[src/rtl/muldiv_iter_pkg.sv]
// rtl/muldiv_iter_pkg.sv - op and FSM state encodings for the iterative mul/div unit
package muldiv_iter_pkg;

  typedef enum logic [1:0] {
    MULDIV_OP_MUL  = 2'b00,
    MULDIV_OP_IMUL = 2'b01,
    MULDIV_OP_DIV  = 2'b10,
    MULDIV_OP_IDIV = 2'b11
  } muldiv_op_e;

  typedef enum logic [2:0] {
    ST_IDLE = 3'd0,
    ST_PREP = 3'd1,
    ST_RUN  = 3'd2,
    ST_FIX  = 3'd3,
    ST_DONE = 3'd4
  } muldiv_state_e;

  function automatic logic op_is_div(input muldiv_op_e op);
    return op[1];
  endfunction

  function automatic logic op_is_signed(input muldiv_op_e op);
    return op[0];
  endfunction

endpackage

[src/rtl/muldiv_step.sv]
// rtl/muldiv_step.sv - one combinational iteration: shift-add multiply or restoring-divide step
module muldiv_step #(
  parameter int WIDTH = 32
) (
  input  logic               is_div_i,
  input  logic [2*WIDTH-1:0] acc_i,
  input  logic [WIDTH-1:0]   opnd_i,
  output logic [2*WIDTH-1:0] acc_o
);

  logic [WIDTH:0]   sum;
  logic [WIDTH:0]   trial;
  logic [WIDTH-1:0] diff;
  logic             fits;

  // Divide keeps partial remainder < divisor, so trial - divisor always fits WIDTH bits.
  always_comb begin
    sum   = {1'b0, acc_i[2*WIDTH-1:WIDTH]} + {1'b0, (acc_i[0] ? opnd_i : {WIDTH{1'b0}})};
    trial = acc_i[2*WIDTH-1:WIDTH-1];
    fits  = trial >= {1'b0, opnd_i};
    diff  = trial[WIDTH-1:0] - opnd_i;
    if (is_div_i) begin
      acc_o = {(fits ? diff : trial[WIDTH-1:0]), acc_i[WIDTH-2:0], fits};
    end else begin
      acc_o = {sum, acc_i[WIDTH-1:1]};
    end
  end

endmodule

[src/rtl/muldiv_iter.sv]
// rtl/muldiv_iter.sv - iterative MUL/IMUL/DIV/IDIV unit, one result bit per cycle
module muldiv_iter
  import muldiv_iter_pkg::*;
#(
  parameter int WIDTH = 32
) (
  input  logic             clk,
  input  logic             rst,
  input  logic             in_valid,
  output logic             in_ready,
  input  logic [1:0]       op,
  input  logic [WIDTH-1:0] opnd_hi,
  input  logic [WIDTH-1:0] opnd_lo,
  input  logic [WIDTH-1:0] opnd_src,
  input  logic             kill,
  output logic             out_valid,
  input  logic             out_ready,
  output logic [WIDTH-1:0] res_lo,
  output logic [WIDTH-1:0] res_hi,
  output logic             cf_of,
  output logic             div_fault
);

  localparam int CW = $clog2(WIDTH) + 1;
  localparam int W2 = 2 * WIDTH;

  muldiv_state_e    state_q;
  muldiv_op_e       op_q;
  logic [WIDTH-1:0] hi_q, lo_q, src_q, opnd_q;
  logic [W2-1:0]    acc_q, acc_d;
  logic [CW-1:0]    cnt_q;
  logic             neg_main_q, neg_rem_q, ovf_q;
  logic             out_valid_q, cf_of_q, div_fault_q;
  logic [WIDTH-1:0] res_lo_q, res_hi_q;

  logic             is_div, is_sgn, dvd_neg, lo_neg, src_neg, prep_fault;
  logic [W2-1:0]    dvd_mag, prod;
  logic [WIDTH-1:0] lo_mag, src_mag, quo, rem;
  logic             fix_fault, fix_cf;

  always_comb begin
    is_div     = op_is_div(op_q);
    is_sgn     = op_is_signed(op_q);
    dvd_neg    = is_sgn & hi_q[WIDTH-1];
    lo_neg     = is_sgn & lo_q[WIDTH-1];
    src_neg    = is_sgn & src_q[WIDTH-1];
    dvd_mag    = dvd_neg ? -{hi_q, lo_q} : {hi_q, lo_q};
    lo_mag     = lo_neg ? -lo_q : lo_q;
    src_mag    = src_neg ? -src_q : src_q;
    prep_fault = is_div & ((src_q == '0) | (~is_sgn & (hi_q >= src_q)));
    prod       = neg_main_q ? -acc_q : acc_q;
    quo        = neg_main_q ? -acc_q[WIDTH-1:0] : acc_q[WIDTH-1:0];
    rem        = neg_rem_q ? -acc_q[W2-1:WIDTH] : acc_q[W2-1:WIDTH];
    // Magnitude 2^(WIDTH-1) is only representable as a negative quotient.
    fix_fault  = is_div & is_sgn &
                 (ovf_q | (acc_q[WIDTH-1] & (~neg_main_q | (acc_q[WIDTH-2:0] != '0))));
    fix_cf     = is_sgn ? (prod[W2-1:WIDTH] != {WIDTH{prod[WIDTH-1]}})
                        : (prod[W2-1:WIDTH] != '0);
  end

  muldiv_step #(.WIDTH(WIDTH)) u_step (
    .is_div_i (is_div),
    .acc_i    (acc_q),
    .opnd_i   (opnd_q),
    .acc_o    (acc_d)
  );

  always_ff @(posedge clk or posedge rst) begin
    if (rst) begin
      state_q     <= ST_IDLE;
      op_q        <= MULDIV_OP_MUL;
      hi_q        <= '0;
      lo_q        <= '0;
      src_q       <= '0;
      opnd_q      <= '0;
      acc_q       <= '0;
      cnt_q       <= '0;
      neg_main_q  <= 1'b0;
      neg_rem_q   <= 1'b0;
      ovf_q       <= 1'b0;
      out_valid_q <= 1'b0;
      res_lo_q    <= '0;
      res_hi_q    <= '0;
      cf_of_q     <= 1'b0;
      div_fault_q <= 1'b0;
    end else if (kill) begin
      state_q     <= ST_IDLE;
      out_valid_q <= 1'b0;
    end else begin
      case (state_q)
        ST_IDLE: if (in_valid) begin
          op_q    <= muldiv_op_e'(op);
          hi_q    <= opnd_hi;
          lo_q    <= opnd_lo;
          src_q   <= opnd_src;
          state_q <= ST_PREP;
        end
        ST_PREP: if (prep_fault) begin
          res_lo_q    <= lo_q;
          res_hi_q    <= hi_q;
          cf_of_q     <= 1'b0;
          div_fault_q <= 1'b1;
          out_valid_q <= 1'b1;
          state_q     <= ST_DONE;
        end else begin
          acc_q      <= is_div ? dvd_mag : {{WIDTH{1'b0}}, src_mag};
          opnd_q     <= is_div ? src_mag : lo_mag;
          neg_main_q <= is_div ? (dvd_neg ^ src_neg) : (lo_neg ^ src_neg);
          neg_rem_q  <= dvd_neg;
          // A high half not below the divisor means the quotient cannot fit at all.
          ovf_q      <= is_div & is_sgn & (dvd_mag[W2-1:WIDTH] >= src_mag);
          cnt_q      <= '0;
          state_q    <= ST_RUN;
        end
        ST_RUN: begin
          acc_q <= acc_d;
          cnt_q <= cnt_q + CW'(1);
          if (cnt_q == CW'(WIDTH - 1)) state_q <= ST_FIX;
        end
        ST_FIX: begin
          if (is_div) begin
            res_lo_q    <= fix_fault ? lo_q : quo;
            res_hi_q    <= fix_fault ? hi_q : rem;
            cf_of_q     <= 1'b0;
            div_fault_q <= fix_fault;
          end else begin
            res_lo_q    <= prod[WIDTH-1:0];
            res_hi_q    <= prod[W2-1:WIDTH];
            cf_of_q     <= fix_cf;
            div_fault_q <= 1'b0;
          end
          out_valid_q <= 1'b1;
          state_q     <= ST_DONE;
        end
        ST_DONE: if (out_ready) begin
          out_valid_q <= 1'b0;
          state_q     <= ST_IDLE;
        end
        default: state_q <= ST_IDLE;
      endcase
    end
  end

  assign in_ready  = (state_q == ST_IDLE);
  assign out_valid = out_valid_q;
  assign res_lo    = res_lo_q;
  assign res_hi    = res_hi_q;
  assign cf_of     = cf_of_q;
  assign div_fault = div_fault_q;

endmodule

[config.mk]
export PLATFORM = ihp-sg13g2
export DESIGN_NAME = muldiv_iter
export DESIGN_NICKNAME = d
export VERILOG_FILES = /design/src/rtl/muldiv_iter_pkg.sv /design/src/rtl/muldiv_step.sv /design/src/rtl/muldiv_iter.sv
export SDC_FILE = /design/constraint.sdc
export NUM_CORES = 1
export LEC_CHECK = 0
export BUFFER_PORTS_ARGS = -buffer_cell sg13g2_buf_1
export CAP_MARGIN = 20
export CORE_MARGIN = 24
export CORE_UTILIZATION = 63
export CTS_CLUSTER_DIAMETER = 80
export DETAILED_ROUTE_END_ITERATION = 8
export PLACE_DENSITY = 0.83
export REMOVE_ABC_BUFFERS = 1
export SLEW_MARGIN = 20
export SYNTH_ARGS = -nofsm -noshare
export SYNTH_HDL_FRONTEND = slang
export SYNTH_SLANG_ARGS = --single-unit
[constraint.sdc]
create_clock -name clk -period 8.2 [get_ports clk]
set_input_delay 1.23 -clock clk [delete_from_list [all_inputs] [get_ports clk]]
set_output_delay 1.23 -clock clk [all_outputs]
set_load 0.03 [all_outputs]
==> impl_metrics.py, run 1 <==
metrics = {
    "status": {
        "status": "completed",
    },
    "die": {
        "nWellTaps": 0,
        "start_util_pct": 64.1,
        "die_h_um": 317,
        "rows": 70,
        "die_w_um": 317,
        "dieArea_um2": 101000,
        "coreArea_um2": 71300,
        "ios": 171,
    },
    "yosys": {
        "netlist_instances": 3456,
        "synth_comb_area_leader": "simple AND/OR/NAND/NOR gates",
        "yosysSeqAreaShare_pct": 29.3,
        "syn_area_um2": 45700,
        "yosysWarnings": 1,
        "yosys.area_share.simple_pct": 24.3,
        "synth-seq-cells": 273,
        "yosysTopAreaCell": "dfrbpq_1",
        "syn_area_per_cell_um2": 13.2,
        "synth_top_area_share_pct": 29.3,
        "ys_types": 38,
        "ys.flop_type": "dfrbpq_1",
        "synth-compound-area-share_pct": 18.2,
        "ys_top_cells_by_area": "dfrbpq_1, o21ai_1, xnor2_1",
        "synth_mux_area_share_pct": 8.82,
        "synth-xor-area-share_pct": 8.99,
    },
    "critical_path": {
        "crit_path_top_delay_cell": "nand4_1",
        "r2r_cells": 15,
        "arrival_ns": 4.23,
        "critPathBufInv": 0,
        "r2r-end": "ovf_q$_DFFE_PP0P_",
        "worst-path-stages": 15,
        "critPathCapture": "ovf_q$_DFFE_PP0P_",
        "r2r_slack_ns": 4.17,
        "worstSetupStartpoint": "lo_q[22]$_DFFE_PP0P_",
        "path_max_fanout": 8,
        "cp_common_cell": "nor4_2",
        "crit_required_ns": 8.40,
        "r2r_start": "lo_q[22]$_DFFE_PP0P_",
        "worstSetupPathType": "reg -> reg",
        "start_kind": "register",
        "cp-end-kind": "register",
        "cp_cell_sequence": "nor4_2, nand4_1, nor4_2, nand4_1, nor4_2, nand4_1, nor3_2, nor2_1, xnor2_1, xor2_1, nand3_1, nor4_2, nand4_1, nor4_2, or3_1",
        "max_stage_delay_ns": 0.51,
        "cp_top_family": "simple AND/OR/NAND/NOR gates",
    },
    "power_and_ir_drop": {
        "p_int_uw": 5140,
        "powerDensity_nw_per_um2": 190,
        "vdd_drop_max_uv": 3660,
        "combPwrFrac_pct": 51.7,
        "clockPowerShare_pct": 14.4,
        "p_sw_uw": 3890,
        "netSwitchingFraction_pct": 43.1,
        "p_leak_uw": 1.78,
        "power.share.sequential_pct": 33.9,
    },
    "finish": {
        "fin_nets": 3636,
        "syn_to_final_growth_pct": 4.19,
        "antenna_cells": 0,
        "fillers": 3441,
        "instances_no_fill": 3542,
        "regArea_um2": 13400,
        "mostFrequentLayoutCell": "buf_1",
        "multi_input_area_um2": 27600,
        "final_util_pct": 66.8,
        "final_cell_mix": "buf_1, o21ai_1, nand2_1",
        "drive_gt1_share_pct": 2.34,
    },
    "timing": {
        "skew_ns": 0.0126,
        "fanout_violations": 0,
        "slew_headroom_pct": 72.2,
        "hold_violations": 0,
        "fin_crit_ns": 4.03,
        "worst_pin_slew_ns": 0.697,
        "rsz0062_at_grt": "false",
        "tns_ns": 0,
        "fmax_mhz": 248,
        "fin_crit_sh_pct": 49.1,
        "hold_ws_ns": 0.279,
        "finalSetupViolCount": 0,
        "slew_viol_final": 0,
    },
    "clocking": {
        "htree_num_levels": 3,
        "cts_made_buffers": 47,
        "clk_latency_ns": 0.32,
        "cts-hold-fix-buffers": 0,
        "cts_tree": "built",
        "root_buffer": "buf_8",
        "cts_buffer_depth": 3,
        "post-cts-setup-buffers": 0,
        "cts.clk_slew.worst_paths_ns": 0.03,
        "cts_sinks": 273,
        "ctsResizeCount": 0,
    },
    "min_path": {
        "holdCritPathClass": "reg -> reg",
    },
    "detailed_routing": {
        "vias_per_cell": 7.53,
        "vias": 26676,
        "antenna_left": 0,
        "drc": 0,
        "wl_metal4_um": 14800,
        "wl_metal2_um": 51900,
        "routedWlPerCell_um": 33.8,
        "wirelength_um": 120000,
        "metal3_length_um": 51900,
        "drt_iter0_drc": 2627,
        "drtPass1Iterations": 5,
    },
    "global_route": {
        "grtUsageTotal_pct": 14.9,
        "grt_pass1_vias": 24679,
        "grt_max_degree": 9,
        "grt_antenna_before_repair": 0,
        "grt-ovfl-total": 0,
        "grt_pass1_wl_um": 179000,
    },
    "placed_design": {
        "place_inst": 3484,
        "dpl.hpwl_um": 97500,
        "port_buffers": 170,
        "gp_congestion": 0.612,
    },
    "run": {
        "maxCapViolCount": 0,
    },
}
==> worst min-delay path: stages, from the launching register on <==
cell and delay [ns]:
dfrbpq_1 0.17, nand2_1 0.03, o21ai_1 0.04
==> through the flow <==
| step | cell area, µm² | total power [µW] | setup slack [ns] |
|---|---|---|---|
| detailed placement | 45400 | 7520 | 4.31 |
| floorplan | 41800 | 6220 | 2.15 |
| finish | 47600 | 9030 | 4.17 |
| global route | 47600 | 9460 | 3.92 |
| CTS | 47600 | 8860 | 4.30 |
| global placement | 45400 | 7350 | 4.56 |
==> layout make-up <==
class                      instances  area share (%)
clock buffer                      55            4.65
clock inverter                     3          0.0572
inverter                         154            1.78
multi-input combinational       2562            57.9
sequential                       273            28.1
timing repair buffer             495            7.55
==> layer usage <==
metal,up-vias,global-route usage [%],part of all wire [%]
Metal5,-,0.212,1.1
Metal4,109,2.19,12
Metal3,2132,23.1,43
Metal2,12248,35.5,43
Metal1,12187,-,-
==> how the worst min path moves through the flow <==
stage                           startpoint  cells after the start                     end  slack (ns)
floorplan             cnt_q[2]$_DFFE_PP0P_                      1    cnt_q[2]$_DFFE_PP0P_        0.27
global placement    res_lo[15]$_DFFE_PP0P_                      2  res_lo[15]$_DFFE_PP0P_        0.27
detailed placement  res_lo[21]$_DFFE_PP0P_                      2  res_lo[21]$_DFFE_PP0P_        0.27
CTS                  opnd_q[5]$_DFFE_PP0P_                      2   opnd_q[5]$_DFFE_PP0P_        0.28
global route         res_hi[8]$_DFFE_PP0P_                      2   res_hi[8]$_DFFE_PP0P_        0.30
finish               opnd_q[5]$_DFFE_PP0P_                      2   opnd_q[5]$_DFFE_PP0P_        0.28
==> cells by family (layout without fill, tap and decap cells) <==
group / after synthesis / count (layout)
AND/OR/NAND/NOR: 1265 / 1265
AO/OA/AOI/OAI: 826 / 826
flip-flops: 273 / 273
multiplexers: 188 / 188
XOR/XNOR: 283 / 283
buffers and inverters: 621 / 707
==> state kept, by name (all words and copies together) (netlist names), 3 cells and up <==
signal / cells
res_lo: 32
hi_q: 32
opnd_q: 32
res_hi: 32
state_q: 3
acc_q: 64
cnt_q: 6
src_q: 32
lo_q: 32
==> cells in the mapped netlist (60+ instances only) <==
| cell type | count |
|---|---|
| buf_2 | 70 |
| nor2_1 | 308 |
| xor2_1 | 77 |
| a22oi_1 | 60 |
| nand2_1 | 345 |
| dfrbpq_1 | 273 |
| xnor2_1 | 206 |
| buf_1 | 355 |
| a221oi_1 | 78 |
| nor3_1 | 91 |
| nand2b_1 | 62 |
| inv_1 | 149 |
| o21ai_1 | 412 |
| a21oi_1 | 203 |
| nand3_1 | 122 |
| a21o_1 | 71 |
| mux2_1 | 157 |
==> power groups by stage <==
stage               Combinational, µW  Sequential [µW]  Clock, µW
floorplan                        2980             3240          0
global placement                 4340             3020          0
detailed placement               4480             3050          0
CTS                              4520             3040       1300
global route                     5000             3110       1350
finish                           4670             3060       1300
Note: power is estimated with default switching activity, not from simulation.
==> run 2, diff against run 1 <==
--- a/config.mk
+++ b/config.mk
@@ -8,10 +8,10 @@
 export BUFFER_PORTS_ARGS = -buffer_cell sg13g2_buf_1
 export CAP_MARGIN = 20
 export CORE_MARGIN = 24
-export CORE_UTILIZATION = 63
+export CORE_UTILIZATION = 57
 export CTS_CLUSTER_DIAMETER = 80
 export DETAILED_ROUTE_END_ITERATION = 8
-export PLACE_DENSITY = 0.83
+export PLACE_DENSITY = 0.79
 export REMOVE_ABC_BUFFERS = 1
 export SLEW_MARGIN = 20
 export SYNTH_ARGS = -nofsm -noshare
==> constraint.sdc (replaced) <==
create_clock -name clk -period 3.4 [get_ports clk]
set_input_delay 0.51 -clock clk [delete_from_list [all_inputs] [get_ports clk]]
set_output_delay 0.51 -clock clk [all_outputs]
set_load 0.03 [all_outputs]
==> run 2 against run 1 <==
  * Critical path depth is 4 higher
  * Final cell count is 2.4% higher
  * Sequential share of layout area is 0.48 points lower
  * Combinational power is 150% higher
  * Non-clock buffer count is 88 higher
  * Largest cell class unchanged
==> impl_metrics.py, run 2 (synthesis results as in run 1) <==
metrics = {
    "critical_path": {
        "worstSetupStartpoint": "src_q[1]$_DFFE_PP0P_",
        "r2r-end": "acc_q[60]$_DFFE_PP0P_",
        "arrival_ns": 3.37,
        "crit_required_ns": 3.51,
        "r2r_cells": 19,
        "path_max_fanout": 8,
        "start_kind": "register",
        "worstSetupPathType": "reg -> reg",
        "r2r_start": "src_q[1]$_DFFE_PP0P_",
        "critPathCapture": "acc_q[60]$_DFFE_PP0P_",
        "cp-end-kind": "register",
        "r2r_slack_ns": 0.15,
    },
    "die": {
        "rows": 74,
        "die_h_um": 331,
        "start_util_pct": 57.8,
        "coreArea_um2": 79100,
        "dieArea_um2": 110000,
        "die_w_um": 331,
        "ios": 171,
        "nWellTaps": 0,
    },
    "timing": {
        "hold_ws_ns": 0.279,
        "fmax_mhz": 308,
        "fin_ws_ns": 0.149,
        "slew_viol_final": 0,
        "slew_headroom_pct": 75.6,
        "tns_ns": 0,
        "worst_pin_slew_ns": 0.612,
        "skew_ns": 0.0107,
        "hold_violations": 0,
        "finalSetupViolCount": 0,
        "fin_crit_ns": 3.25,
        "fin_crit_sh_pct": 95.6,
        "fanout_violations": 0,
    },
    "clocking": {
        "cts_made_buffers": 45,
        "cts_buffer_depth": 3,
        "root_buffer": "buf_16",
        "cts_tree": "built",
        "cts_sinks": 273,
        "cts.clk_slew.worst_paths_ns": 0.02,
        "cts-hold-fix-buffers": 0,
        "clk_latency_ns": 0.28,
        "htree_num_levels": 3,
    },
    "detailed_routing": {
        "vias": 27044,
        "drt_iter0_drc": 3042,
        "vias_per_cell": 7.46,
        "antenna_left": 0,
        "drtPass1Iterations": 5,
        "wl_metal4_um": 15000,
        "metal3_length_um": 52700,
        "wl_metal2_um": 54700,
        "routedWlPerCell_um": 34.0,
        "wirelength_um": 123000,
        "drc": 0,
    },
    "global_route": {
        "grt_antenna_before_repair": 0,
        "grt_pass1_vias": 24793,
        "grt_max_degree": 9,
        "grt_pass1_wl_um": 183000,
        "grt-ovfl-total": 0,
        "grtUsageTotal_pct": 14.3,
    },
    "finish": {
        "final_area_um2": 48400,
        "drive_gt1_share_pct": 3.23,
        "largest_register_ffs": 64,
        "syn_to_final_growth_pct": 6.02,
        "final_cell_mix": "buf_1, o21ai_1, nand2_1",
        "fin_nets": 3722,
        "instances_no_fill": 3627,
        "regMostFlops": "acc_q",
        "mostFrequentLayoutCell": "buf_1",
        "antenna_cells": 0,
    },
    "power_and_ir_drop": {
        "p_leak_uw": 2.21,
        "powerDensity_nw_per_um2": 457,
        "vdd_drop_max_uv": 8480,
    },
    "placed_design": {
        "place_ws_ns": 0.0685,
        "place_inst": 3560,
        "port_buffers": 170,
        "gp_congestion": 0.587,
        "dpl.hpwl_um": 101000,
        "placed_area_um2": 46000,
    },
    "min_path": {
        "holdCritPathClass": "reg -> reg",
    },
    "status": {
        "status": "completed",
    },
    "run": {
        "maxCapViolCount": 0,
    },
}
[run 2: worst min path at each step]
stage / startpoint / cells after the start / endpoint
after floorplan: cnt_q[2]$_DFFE_PP0P_ / 1 / cnt_q[2]$_DFFE_PP0P_
after global placement: res_lo[28]$_DFFE_PP0P_ / 2 / res_lo[28]$_DFFE_PP0P_
after detailed placement: res_hi[21]$_DFFE_PP0P_ / 2 / res_hi[21]$_DFFE_PP0P_
after CTS: res_hi[21]$_DFFE_PP0P_ / 2 / res_hi[21]$_DFFE_PP0P_
after global routing: opnd_q[19]$_DFFE_PP0P_ / 2 / opnd_q[19]$_DFFE_PP0P_
final: res_lo[0]$_DFFE_PP0P_ / 2 / res_lo[0]$_DFFE_PP0P_
[run 2: repair_timing]
item                       in CTS  in global routing
setup endpoints to repair       0                109
setup buffers                   0                 12
resized for setup               0                 12
[run 2: area by class of cell]
type | instances | area (µm²)
clock buffers | 52 | 2290
clock inverters | 3 | 21.8
fillers | 4097 | 30600
inverters | 154 | 847
multi-input cells | 2562 | 27600
flip-flops and latches | 273 | 13400
repair buffers | 583 | 4330
[run 2: metrics by stage]
stage | total power [µW] | utilization [%]
after global routing | 23200 | 61.3
after CTS | 21700 | 61.1
after global placement | 18000 | 58.1
after detailed placement | 18400 | 58.1
after floorplan | 15000 | -
final | 22100 | 61.3
[run 2: worst max-delay path: stages, from the launching register on]
cell	delay, ns
dfrbpq_1	0.23
nor4_2	0.24
and4_1	0.27
and4_2	0.27
nand4_1	0.11
buf_2	0.12
nand3b_1	0.19
nor3_1	0.14
nor3_1	0.14
nand3_1	0.07
a21o_1	0.11
and4_1	0.24
nor2_1	0.14
nor2_2	0.09
inv_2	0.12
buf_2	0.16
buf_1	0.15
nand3_1	0.07
nor3_1	0.04
nor4_1	0.17
[run 2: metal layers]
metal / part of all wire (%) / global-route usage (%) / vias up
Metal1: - / - / 12376
Metal5: 0.71 / 0.0346 / -
Metal2: 44 / 34.7 / 12456
Metal3: 43 / 22.0 / 2102
Metal4: 12 / 2.00 / 110
[run 2: report_power, final]
part           total [µW]  internal, µW  switching (µW)
sequential           7370          6150            1220
clock                3220          2160            1060
combinational       11500          4300            7230
